<file path="config.mk">
export PLATFORM = asap7
export DESIGN_NAME = eight_bit_sequential_divider
export DESIGN_NICKNAME = d
export VERILOG_FILES = /design/src/rtl/eight_bit_sequential_divider.sv
export SDC_FILE = /design/constraint.sdc
export NUM_CORES = 1
export LEC_CHECK = 0
export BUFFER_PORTS_ARGS = -buffer_cell BUFx4_ASAP7_75t_R
export CAP_MARGIN = 40
export CORE_MARGIN = 0.5
export CORE_UTILIZATION = 25
export CORNER = BC
export DETAILED_ROUTE_END_ITERATION = 8
export PLACE_DENSITY_LB_ADDON = 0.25
export SLEW_MARGIN = 10
export SYNTH_ARGS = -nofsm -noshare
export SYNTH_HDL_FRONTEND = slang
export SYNTH_SLANG_ARGS = --single-unit
export TNS_END_PERCENT = 20
</file>
<file path="constraint.sdc">
# times in ps, capacitances in fF
create_clock -name clk -period 510 [get_ports clk]
set_clock_uncertainty 15 [all_clocks]
set_input_delay 51 -clock clk [delete_from_list [all_inputs] [get_ports clk]]
set_output_delay 51 -clock clk [all_outputs]
set_load 1 [all_outputs]
</file>
<file path="src/rtl/eight_bit_sequential_divider.sv">
// Unsigned restoring divider: 2W-bit dividend / W-bit divisor, one quotient bit per clock.
// Valid/ready on both sides; divide-by-zero and quotient overflow are flagged without iterating.
module eight_bit_sequential_divider #(
  parameter int WIDTH = 8
) (
  input  logic               clk,
  input  logic               rst_n,
  input  logic               in_valid,
  output logic               in_ready,
  input  logic [2*WIDTH-1:0] dividend,
  input  logic [WIDTH-1:0]   divisor,
  output logic               out_valid,
  input  logic               out_ready,
  output logic [WIDTH-1:0]   quotient,
  output logic [WIDTH-1:0]   remainder,
  output logic               div_by_zero,
  output logic               overflow
);

  localparam logic [1:0] S_IDLE = 2'd0;
  localparam logic [1:0] S_BUSY = 2'd1;
  localparam logic [1:0] S_DONE = 2'd2;
  localparam int CW = (WIDTH > 1) ? $clog2(WIDTH) : 1;

  logic [1:0]       state_q, state_d;
  logic [CW-1:0]    cnt_q, cnt_d;
  logic [WIDTH-1:0] r_q, r_d;
  logic [WIDTH-1:0] q_q, q_d;
  logic [WIDTH-1:0] lo_q, lo_d;
  logic [WIDTH-1:0] dvs_q, dvs_d;
  logic             dbz_q, dbz_d;
  logic             ovf_q, ovf_d;

  logic [WIDTH:0]   t;
  logic [WIDTH-1:0] diff;
  logic             ge;

  // Trial value: partial remainder shifted left with the next dividend bit.
  // When t >= divisor the difference fits W bits, so the carry-out is dropped.
  assign t    = {r_q, lo_q[WIDTH-1]};
  assign ge   = (t >= {1'b0, dvs_q});
  assign diff = t[WIDTH-1:0] - dvs_q;

  always_comb begin
    state_d = state_q;
    cnt_d   = cnt_q;
    r_d     = r_q;
    q_d     = q_q;
    lo_d    = lo_q;
    dvs_d   = dvs_q;
    dbz_d   = dbz_q;
    ovf_d   = ovf_q;
    case (state_q)
      S_IDLE: begin
        if (in_valid) begin
          dvs_d = divisor;
          lo_d  = dividend[WIDTH-1:0];
          cnt_d = '0;
          dbz_d = 1'b0;
          ovf_d = 1'b0;
          if (divisor == '0) begin
            dbz_d   = 1'b1;
            q_d     = '1;
            r_d     = '0;
            state_d = S_DONE;
          end else if (dividend[2*WIDTH-1:WIDTH] >= divisor) begin
            ovf_d   = 1'b1;
            q_d     = '1;
            r_d     = '0;
            state_d = S_DONE;
          end else begin
            q_d     = '0;
            r_d     = dividend[2*WIDTH-1:WIDTH];
            state_d = S_BUSY;
          end
        end
      end
      S_BUSY: begin
        r_d   = ge ? diff : t[WIDTH-1:0];
        q_d   = {q_q[WIDTH-2:0], ge};
        lo_d  = {lo_q[WIDTH-2:0], 1'b0};
        cnt_d = cnt_q + 1'b1;
        if (cnt_q == CW'(WIDTH - 1)) state_d = S_DONE;
      end
      S_DONE: begin
        if (out_ready) state_d = S_IDLE;
      end
      default: state_d = S_IDLE;
    endcase
  end

  always_ff @(posedge clk) begin
    if (!rst_n) begin
      state_q <= S_IDLE;
      cnt_q   <= '0;
      r_q     <= '0;
      q_q     <= '0;
      lo_q    <= '0;
      dvs_q   <= '0;
      dbz_q   <= 1'b0;
      ovf_q   <= 1'b0;
    end else begin
      state_q <= state_d;
      cnt_q   <= cnt_d;
      r_q     <= r_d;
      q_q     <= q_d;
      lo_q    <= lo_d;
      dvs_q   <= dvs_d;
      dbz_q   <= dbz_d;
      ovf_q   <= ovf_d;
    end
  end

  assign in_ready    = (state_q == S_IDLE);
  assign out_valid   = (state_q == S_DONE);
  assign quotient    = q_q;
  assign remainder   = r_q;
  assign div_by_zero = dbz_q;
  assign overflow    = ovf_q;

endmodule

</file>
==> metrics.csv, run 1 <==
metric,value,unit
cts_resized,0,
avgRoutedWirePerCell,2.00,µm
core-area,150,µm²
avgSynthCellArea,0.122,µm²
root_buffer,BUFx4,
grt_pass1_wl,1430,µm
netlist_instances,313,
tns,0,ps
stdcell_count,443,
multi_input_area,23.6,µm²
ir_worst_vdd,2.46,mV
cp.arrival,279,ps
drv_slew,0,
seqPwrFrac,31.1,%
drive_gt1_share,40.5,%
ant_nets,0,
min_from,out_ready,
dr.pass1.iters,4,
p_sw,168,µW
cts_tree,done,
slew_headroom,66.2,%
grt_max_degree,40,
rrSetupSlack,259,ps
finalWirelength,886,µm
p_clk_share,24.5,%
finalHoldViolCount,0,
min_path_type,input pin to flop,
vias,2975,
finalNetCount,381,
power_leakage,0.0285,µW
reg2reg_to,remainder[0],
dp_hpwl,686,µm
synthArstFlopShare,0,%
synth_cell_types,34,
num_io_pins,48,
r2r.worst_path.cells,7,
die_y,13.4,µm
drt_iter0_drc,88,
maxCapViolCount,0,
final_common_cell,BUFx4,
end_kind,flop,
num_rows,45,
drc,0,
grt_pass1_vias,2824,
path_class,flop to flop,
whs_path_depth,3,
gp_congestion,0.525,
die_width,13.4,µm
tightest_slew,108,ps
synth-seq-cells,39,
switching_share,33.3,%
hold-worst-slack,15.3,ps
portBuffers,47,
outcome,completed,
clock_sink_count,39,
power.density,10900,mW/mm²
max_freq,3.98,GHz
dp_cells,435,
start_kind,flop,
netlist_area,38.2,µm²
cts_buffers,5,
crit_fanout,7,
start_util,25.6,%
crit_required,538,ps
dieArea,179,µm²
p_int,336,µW
htree_levels,2,
syn_nets,342,
clk_transition_reported_paths,21,ps
period_minus_slack,251,ps
pwr-share-comb,44.4,%
ys.warnings.count,1,
area_growth,21.3,%
cts_setup_buffers,0,
overflow,0,
setup_viol,0,
post-route-period-util,49.3,%
rsz0062_at_grt,false,
diodes,0,
cts_max_path_buffers,2,
grt_usage,6.23,%
nFillCells,706,
worstReg2RegStart,remainder[5],
seq_area,11.4,µm²
synthFlopType,DFFHQNx1,
insertion_delay,43,ps
hold_buffers,0,
hold_end,state_q[1],
vias_per_cell,6.72,
yosysSeqAreaShare,29.7,%
final_cell_mix,"BUFx4, INVx1, DFFHQNx1, NAND2x1, OA211x2",
[cell usage after synthesis, types with 3 or more instances]
master,instances,area [µm²]
OAI21x1,4,0.467
AND3x1,7,0.612
AND4x1,11,1.12
OA21x2,25,2.55
OA211x2,26,3.03
NAND2x1,33,2.89
AO21x1,18,1.57
INVx1,47,2.06
AOI211x1,7,1.22
AOI21x1,4,0.467
BUFx2,17,1.24
OR3x1,5,0.437
XOR2x2,4,0.642
AO22x1,6,0.787
XNOR2x1,3,0.525
DFFHQNx1,39,11.4
AO221x1,3,0.437
AO32x1,12,1.40
MAJx2,4,0.525
OR4x1,3,0.306
AND2x2,13,1.14
XNOR2x2,7,1.12
[stage by stage]
step	setup WS, ps	instance area [µm²]	util (%)	power (µW)
floorplan	269	38.2	-	339
global placement	234	44.4	29.7	383
detailed placement	243	44.9	30.0	386
CTS	260	46.4	31.0	507
global route	251	46.4	31.0	522
finish	259	46.4	31.0	504
[worst max-delay path by stage]
stage	startpoint	endpoint	slack (ps)	cells past startpoint
floorplan	remainder[6]	remainder[0]	269	7
global placement	state_q[0]	state_q[0]	234	5
detailed placement	dividend[12]	quotient[6]	243	8
CTS	remainder[5]	remainder[0]	260	7
global route	remainder[5]	remainder[0]	251	7
finish	remainder[5]	remainder[0]	259	7
[critical path: stages (launching register included)]
cell and delay [ps]:
DFFHQNx1 49, XNOR2x1 29, NAND3x2 17, OR5x1 33, OA211x2 34, OA21x2 22, OA211x2 26, OR3x2 23
[power groups by stage]
stage,logic (µW),registers [µW],clock network [µW]
2_1_floorplan,181,158,0
3_3_place_gp,222,161,0
3_5_place_dp,224,161,0
4_1_cts,225,157,125
5_1_grt,235,158,129
6_report,224,157,124
[logic make-up after synthesis]
| group | after synthesis | synth area share (%) |
|---|---|---|
| xor+xnor | 14 | 5.99 |
| simple gates | 80 | 19.7 |
| compound gates | 111 | 34.0 |
| flops | 39 | 29.7 |
| buf+inv | 64 | 8.62 |
| fa+ha+maj | 5 | 1.91 |
[routing by layer]
layer | wire (µm) | global-route usage, % | part of all wire, %
M3 | 432 | 12.7 | 49
M4 | 66 | 1.76 | 7.4
M2 | 368 | 14.4 | 42
M6 | 0 | 0 | 0
M5 | 19 | 1.19 | 2.1
M7 | 0 | 0 | 0
[final cells by class]
class / instances / area share, %
Inverter: 47 / 4.43
Multi-Input combinational cell: 210 / 50.8
Clock buffer: 7 / 2.99
Clock inverter: 1 / 0.251
Sequential cell: 39 / 24.5
Timing Repair Buffer: 49 / 11.3
Tap cell: 90 / 5.66
[state kept, by name, indices dropped and copies added, names as in the netlist]
register,flops
state_q,2
cnt_q,3
remainder,8
quotient,8
dvs_q,8
div_by_zero,1
lo_q,8
overflow,1
(Power assumes the default switching activity.)
==> inputs of run 2 (changes only) <==
- clock period: 510 -> 247 ps (I/O delays scaled with it)
==> run 2 against run 1 <==
  * Core utilization up 0.75 points
  * Register-to-register slack got worse by 250 ps
  * Via count increased by 5.9%
  * Critical endpoint unchanged
  * Largest power group unchanged
  * Combinational power increased by 120%
  * Critical path type unchanged
==> metrics.csv, run 2 (synthesis results as in run 1) <==
metric,value,unit,change
finalNetCount,406,,+6.6%
slew_headroom,83.2,%,+17 points
final_cell_mix,"BUFx4, INVx1, DFFHQNx1, NAND2x1, OA211x2",,
r2r.worst_path.cells,7,,unchanged
overflow,0,,unchanged
avgRoutedWirePerCell,1.95,µm,-2.5%
cts_tree,done,,
num_rows,45,,unchanged
vias,3150,,+5.9%
maxCapViolCount,0,,unchanged
tightest_slew,53.6,ps,-54.4 ps
crit_start,remainder[5],,
critPathBufInv,0,,unchanged
cts_setup_buffers,0,,unchanged
setup_viol,0,,unchanged
rsz0062_at_grt,false,,
worstReg2RegStart,remainder[5],,
period_minus_slack,237,ps,-13.9 ps
p_clk_share,16.1,%,-8.4 points
grt_usage,6.39,%,+0.16 points
die_width,13.4,µm,unchanged
seqPwrFrac,32.7,%,+1.6 points
slowest_stage,DFFHQNx1,,
grt_max_degree,28,,-30%
max_freq,4.21,GHz,+5.9%
outcome,completed,,
portBuffers,47,,unchanged
finalHoldViolCount,0,,unchanged
cp-endpoint,remainder[0],,
cp.arrival,263,ps,-16 ps
min_path_type,input pin to flop,,
crit_fanout,6,,-1
dr.pass1.iters,4,,unchanged
total_power,970,µW,+92%
grt_pass1_wl,1460,µm,+2.1%
post-route-period-util,96.1,%,+47 points
root_buffer,BUFx4,,
drt_iter0_drc,42,,-52%
wl_m4,68,µm,+3.0%
cp_top_family,compound AO/OA/AOI/OAI gates,,
tns,0,ps,unchanged
power_leakage,0.0292,µW,+2.3%
num_io_pins,48,,unchanged
drv_slew,0,,unchanged
diodes,0,,unchanged
gp_congestion,0.552,,+5.1%
path_depth,7,,unchanged
hold-worst-slack,1.55,ps,-13.7 ps
clk_transition_reported_paths,20,ps,about the same
clock_sink_count,39,,unchanged
path_cells,XNOR2x1 -> NAND3x2 -> OR5x1 -> OA211x2 -> OA21x2 -> OA211x2 -> OR3x2,,
start_kind,flop,,
core-area,150,µm²,unchanged
path_class,flop to flop,,
finalWirelength,913,µm,+3.0%
reg2reg_to,remainder[0],,
pwr-share-comb,51.2,%,+6.8 points
dp_hpwl,709,µm,+3.4%
drt-m2-wl,385,µm,+4.6%
hold_buffers,6,,+6
rrSetupSlack,10,ps,-249 ps
power.density,20400,mW/mm²,+88%
switching_share,35.2,%,+1.9 points
area_growth,24.2,%,
cts_buffers,5,,unchanged
vias_per_cell,6.73,,+0.23%
end_kind,flop,,
dpl_worst_slack,10.3,ps,-232 ps
p_int,629,µW,+87%
die_y,13.4,µm,unchanged
ant_nets,0,,unchanged
insertion_delay,43,ps,about the same
crit_path_frequent_cell,OA211x2,,
drc,0,,unchanged
ir_worst_vdd,3.05,mV,+24%
setup_slack,9.63,ps,-249 ps
start_util,25.6,%,unchanged
grt_pass1_vias,3004,,+6.4%
p_sw,341,µW,+100%
crit_path_max_incr_delay,49,ps,about the same
final_common_cell,BUFx4,,
wl_m3,440,µm,+1.9%
top_layer_used,M5,,
cts_resized,0,,unchanged
cts_max_path_buffers,2,,unchanged
crit_required,273,ps,-265 ps
drive_gt1_share,44.4,%,+3.9 points
dieArea,179,µm²,unchanged
htree_levels,2,,unchanged
## run 2: changes by cell type in the layout (fill, tap and decap cells not counted), sizes merged
cell,delta
BUF,+26
INV,-1
## run 2: worst reg2reg max path, delay by kind of cell (launching register included)
kind | cells | stage delay [ps]
compound gates | 3 | 82
flops | 1 | 49
simple gates | 3 | 64
xor+xnor | 1 | 25
## run 2: area by class of cell
class                   count  area (µm²)
inverters                  47        2.06
multi-input cells         210        23.6
flip-flops and latches     39        11.4
well taps                  90        2.62
clock buffers               8       0.816
repair buffers             74        7.07
fillers                   733         102
## run 2: power by group through the flow
stage | clock network, µW | logic [µW] | registers, µW
floorplan | 0 | 374 | 325
global placement | 0 | 496 | 327
detailed placement | 0 | 494 | 327
CTS | 159 | 498 | 318
global route | 165 | 519 | 320
finish | 156 | 497 | 318
## run 2: how the worst min path moves through the flow
stage                     slack, ps  depth (start not counted)          to       from
final                             2                          4  state_q[1]  out_ready
after global routing              1                          4  state_q[1]  out_ready
after detailed placement         24                          1     lo_q[1]    lo_q[1]
after global placement           24                          1     lo_q[1]    lo_q[1]
after floorplan                  18                          2  state_q[1]  out_ready
after CTS                       0.4                          4  state_q[1]  out_ready
## run 2: per-stage QoR
stage | util, % | cell area (µm²) | instances
after floorplan | - | 38.2 | 313
after global placement | 30.9 | 46.3 | 454
after detailed placement | 30.9 | 46.3 | 454
after CTS | 31.8 | 47.5 | 468
after global routing | 31.8 | 47.5 | 468
final | 31.8 | 47.5 | 468
## run 2: routing by layer
metal	up-vias	GRT usage, %
M7	-	0
M6	0	0
M5	0	1.26
M4	30	1.88
M3	175	12.7
M2	1712	15.1
M1	1233	-
==> inputs of run 3 (changes only) <==
- BUFFER_PORTS_ARGS: -buffer_cell BUFx4_ASAP7_75t_R -> -buffer_cell BUFx2_ASAP7_75t_R
==> run 3 against run 2 <==
  * Routed wire length shrank 2.2%
  * Global-route usage shrank 0.15 points
  * Sequential power is essentially flat
  * Clock power grew 12%
  * Final cell count grew 1.1%
  * Register-to-register slack gained 3 ps
  * Die area is the same
  * Critical path type unchanged
  * Critical endpoint unchanged
==> metrics.csv, run 3 (synthesis results as in run 1) <==
metric,value,unit,change
end_kind,flop,,
vias_per_cell,6.55,,-2.8%
crit_required,273,ps,about the same
cts_setup_buffers,0,,unchanged
drive_gt1_share,45.2,%,+0.73 points
min_path_type,input pin to flop,,
insertion_delay,43,ps,about the same
cts_resized,0,,unchanged
dr.pass1.iters,2,,-2
whs_path_depth,4,,unchanged
cts_buffers,5,,unchanged
ant_nets,0,,unchanged
dp_cells,452,,-0.44%
outcome,completed,,
busiest_layer,M2,,
power_leakage,0.0279,µW,-4.4%
rsz0062_at_grt,false,,
die_y,13.4,µm,unchanged
post-route-period-util,94.8,%,-1.3 points
m3_usage,12.4,%,-0.24 points
htree_levels,2,,unchanged
start_kind,flop,,
drt_iter0_drc,48,,+14%
use_m2,14.9,%,-0.20 points
num_rows,45,,unchanged
diodes,0,,unchanged
finalWirelength,893,µm,-2.2%
start_util,25.6,%,unchanged
setup_viol,0,,unchanged
clock_sink_count,39,,unchanged
stdcell_count,473,,+1.1%
cts_tree,done,,
final_area,46.6,µm²,-1.9%
vias,3096,,-1.7%
slew_headroom,82.0,%,-1.2 points
drc,0,,unchanged
maxCapViolCount,0,,unchanged
finalNetCount,411,,+1.2%
clk_transition_reported_paths,20,ps,about the same
overflow,0,,unchanged
final_cell_mix,"BUFx2, INVx1, DFFHQNx1, NAND2x1, OA211x2",,
portBuffers,47,,unchanged
postPlaceCellArea,44.7,µm²,-3.3%
hold_end,cnt_q[1],,
reg2reg_to,remainder[0],,
period_minus_slack,234,ps,-3.30 ps
dpl_worst_slack,11.3,ps,+1.06 ps
worstReg2RegStart,remainder[5],,
dp_hpwl,705,µm,-0.56%
gp_congestion,0.545,,-1.4%
core-area,150,µm²,unchanged
nFillCells,745,,+1.6%
area_growth,21.8,%,
final_common_cell,BUFx2,,
ir_worst_vdd,3.59,mV,+18%
num_io_pins,48,,unchanged
finalHoldViolCount,0,,unchanged
dieArea,179,µm²,unchanged
tightest_slew,57.5,ps,+3.84 ps
grtUsagem4,1.79,%,-0.089 points
r2r.worst_path.cells,7,,unchanged
crit_fanout,6,,unchanged
grt_max_degree,28,,unchanged
grt_pass1_vias,3001,,-0.10%
grt_usage,6.24,%,-0.15 points
power.density,20800,mW/mm²,+1.9%
cts_max_path_buffers,2,,unchanged
avgRoutedWirePerCell,1.89,µm,-3.2%
die_width,13.4,µm,unchanged
grt_pass1_wl,1420,µm,-2.5%
hold_buffers,13,,+7
min_from,in_valid,,
setup_slack,12.9,ps,+3.30 ps
cp.arrival,260,ps,-3 ps
max_freq,4.27,GHz,+1.4%
hold-worst-slack,2.20,ps,+0.649 ps
drv_slew,0,,unchanged
root_buffer,BUFx4,,
tns,0,ps,unchanged
path_class,flop to flop,,
rrSetupSlack,13,ps,+3 ps
run 3: cell count changes in the layout (fill, tap and decap cells not counted):
cell	before	now
BUFx4	52	5
INVx3	0	1
BUFx3	21	19
BUFx2	7	60
BUFx12	0	1
BUFx4f	2	1
run 3: cell type report:
type / instances / area (µm²) / share of cell area, %
Clock inverter: 1 / 0.0729 / 0.156
Clock buffer: 7 / 0.860 / 1.85
Multi-Input combinational cell: 210 / 23.6 / 50.6
Tap cell: 90 / 2.62 / 5.63
Timing Repair Buffer: 79 / 6.04 / 13.0
Inverter: 47 / 2.06 / 4.41
Sequential cell: 39 / 11.4 / 24.4
run 3: worst max-delay path, stage by stage, from the launching register on:
cell	delay, ps
DFFHQNx1	48
XNOR2x1	25
NAND3x2	10
OR5x1	30
OA211x2	33
OA21x2	22
OA211x2	25
OR3x2	23
run 3: worst max-delay path by stage:
stage	from	endpoint	slack, ps
global placement	remainder[5]	remainder[0]	14
CTS	remainder[5]	remainder[0]	14
finish	remainder[5]	remainder[0]	13
detailed placement	remainder[4]	remainder[0]	11
global route	remainder[6]	remainder[0]	7
floorplan	remainder[6]	remainder[0]	6
run 3: metrics by stage:
step	utilization, %	power, µW
floorplan	-	700
global placement	29.9	802
detailed placement	29.9	801
CTS	31.2	976
global route	31.2	1010
finish	31.2	969
run 3: metal layers:
metal | up-vias | wire length [µm]
M2 | 1690 | 384
M4 | 26 | 59
M5 | 0 | 15
M1 | 1244 | -
M7 | - | 0
M6 | 0 | 0
M3 | 136 | 434
run 3: report_power, final:
part / total [µW] / leakage, µW / switching (µW) / internal (µW)
registers: 321 / 0.00630 / 30.5 / 290
logic: 474 / 0.0209 / 227 / 247
clock network: 174 / 0.000745 / 86.5 / 87.7
total: 969 / 0.0279 / 344 / 625
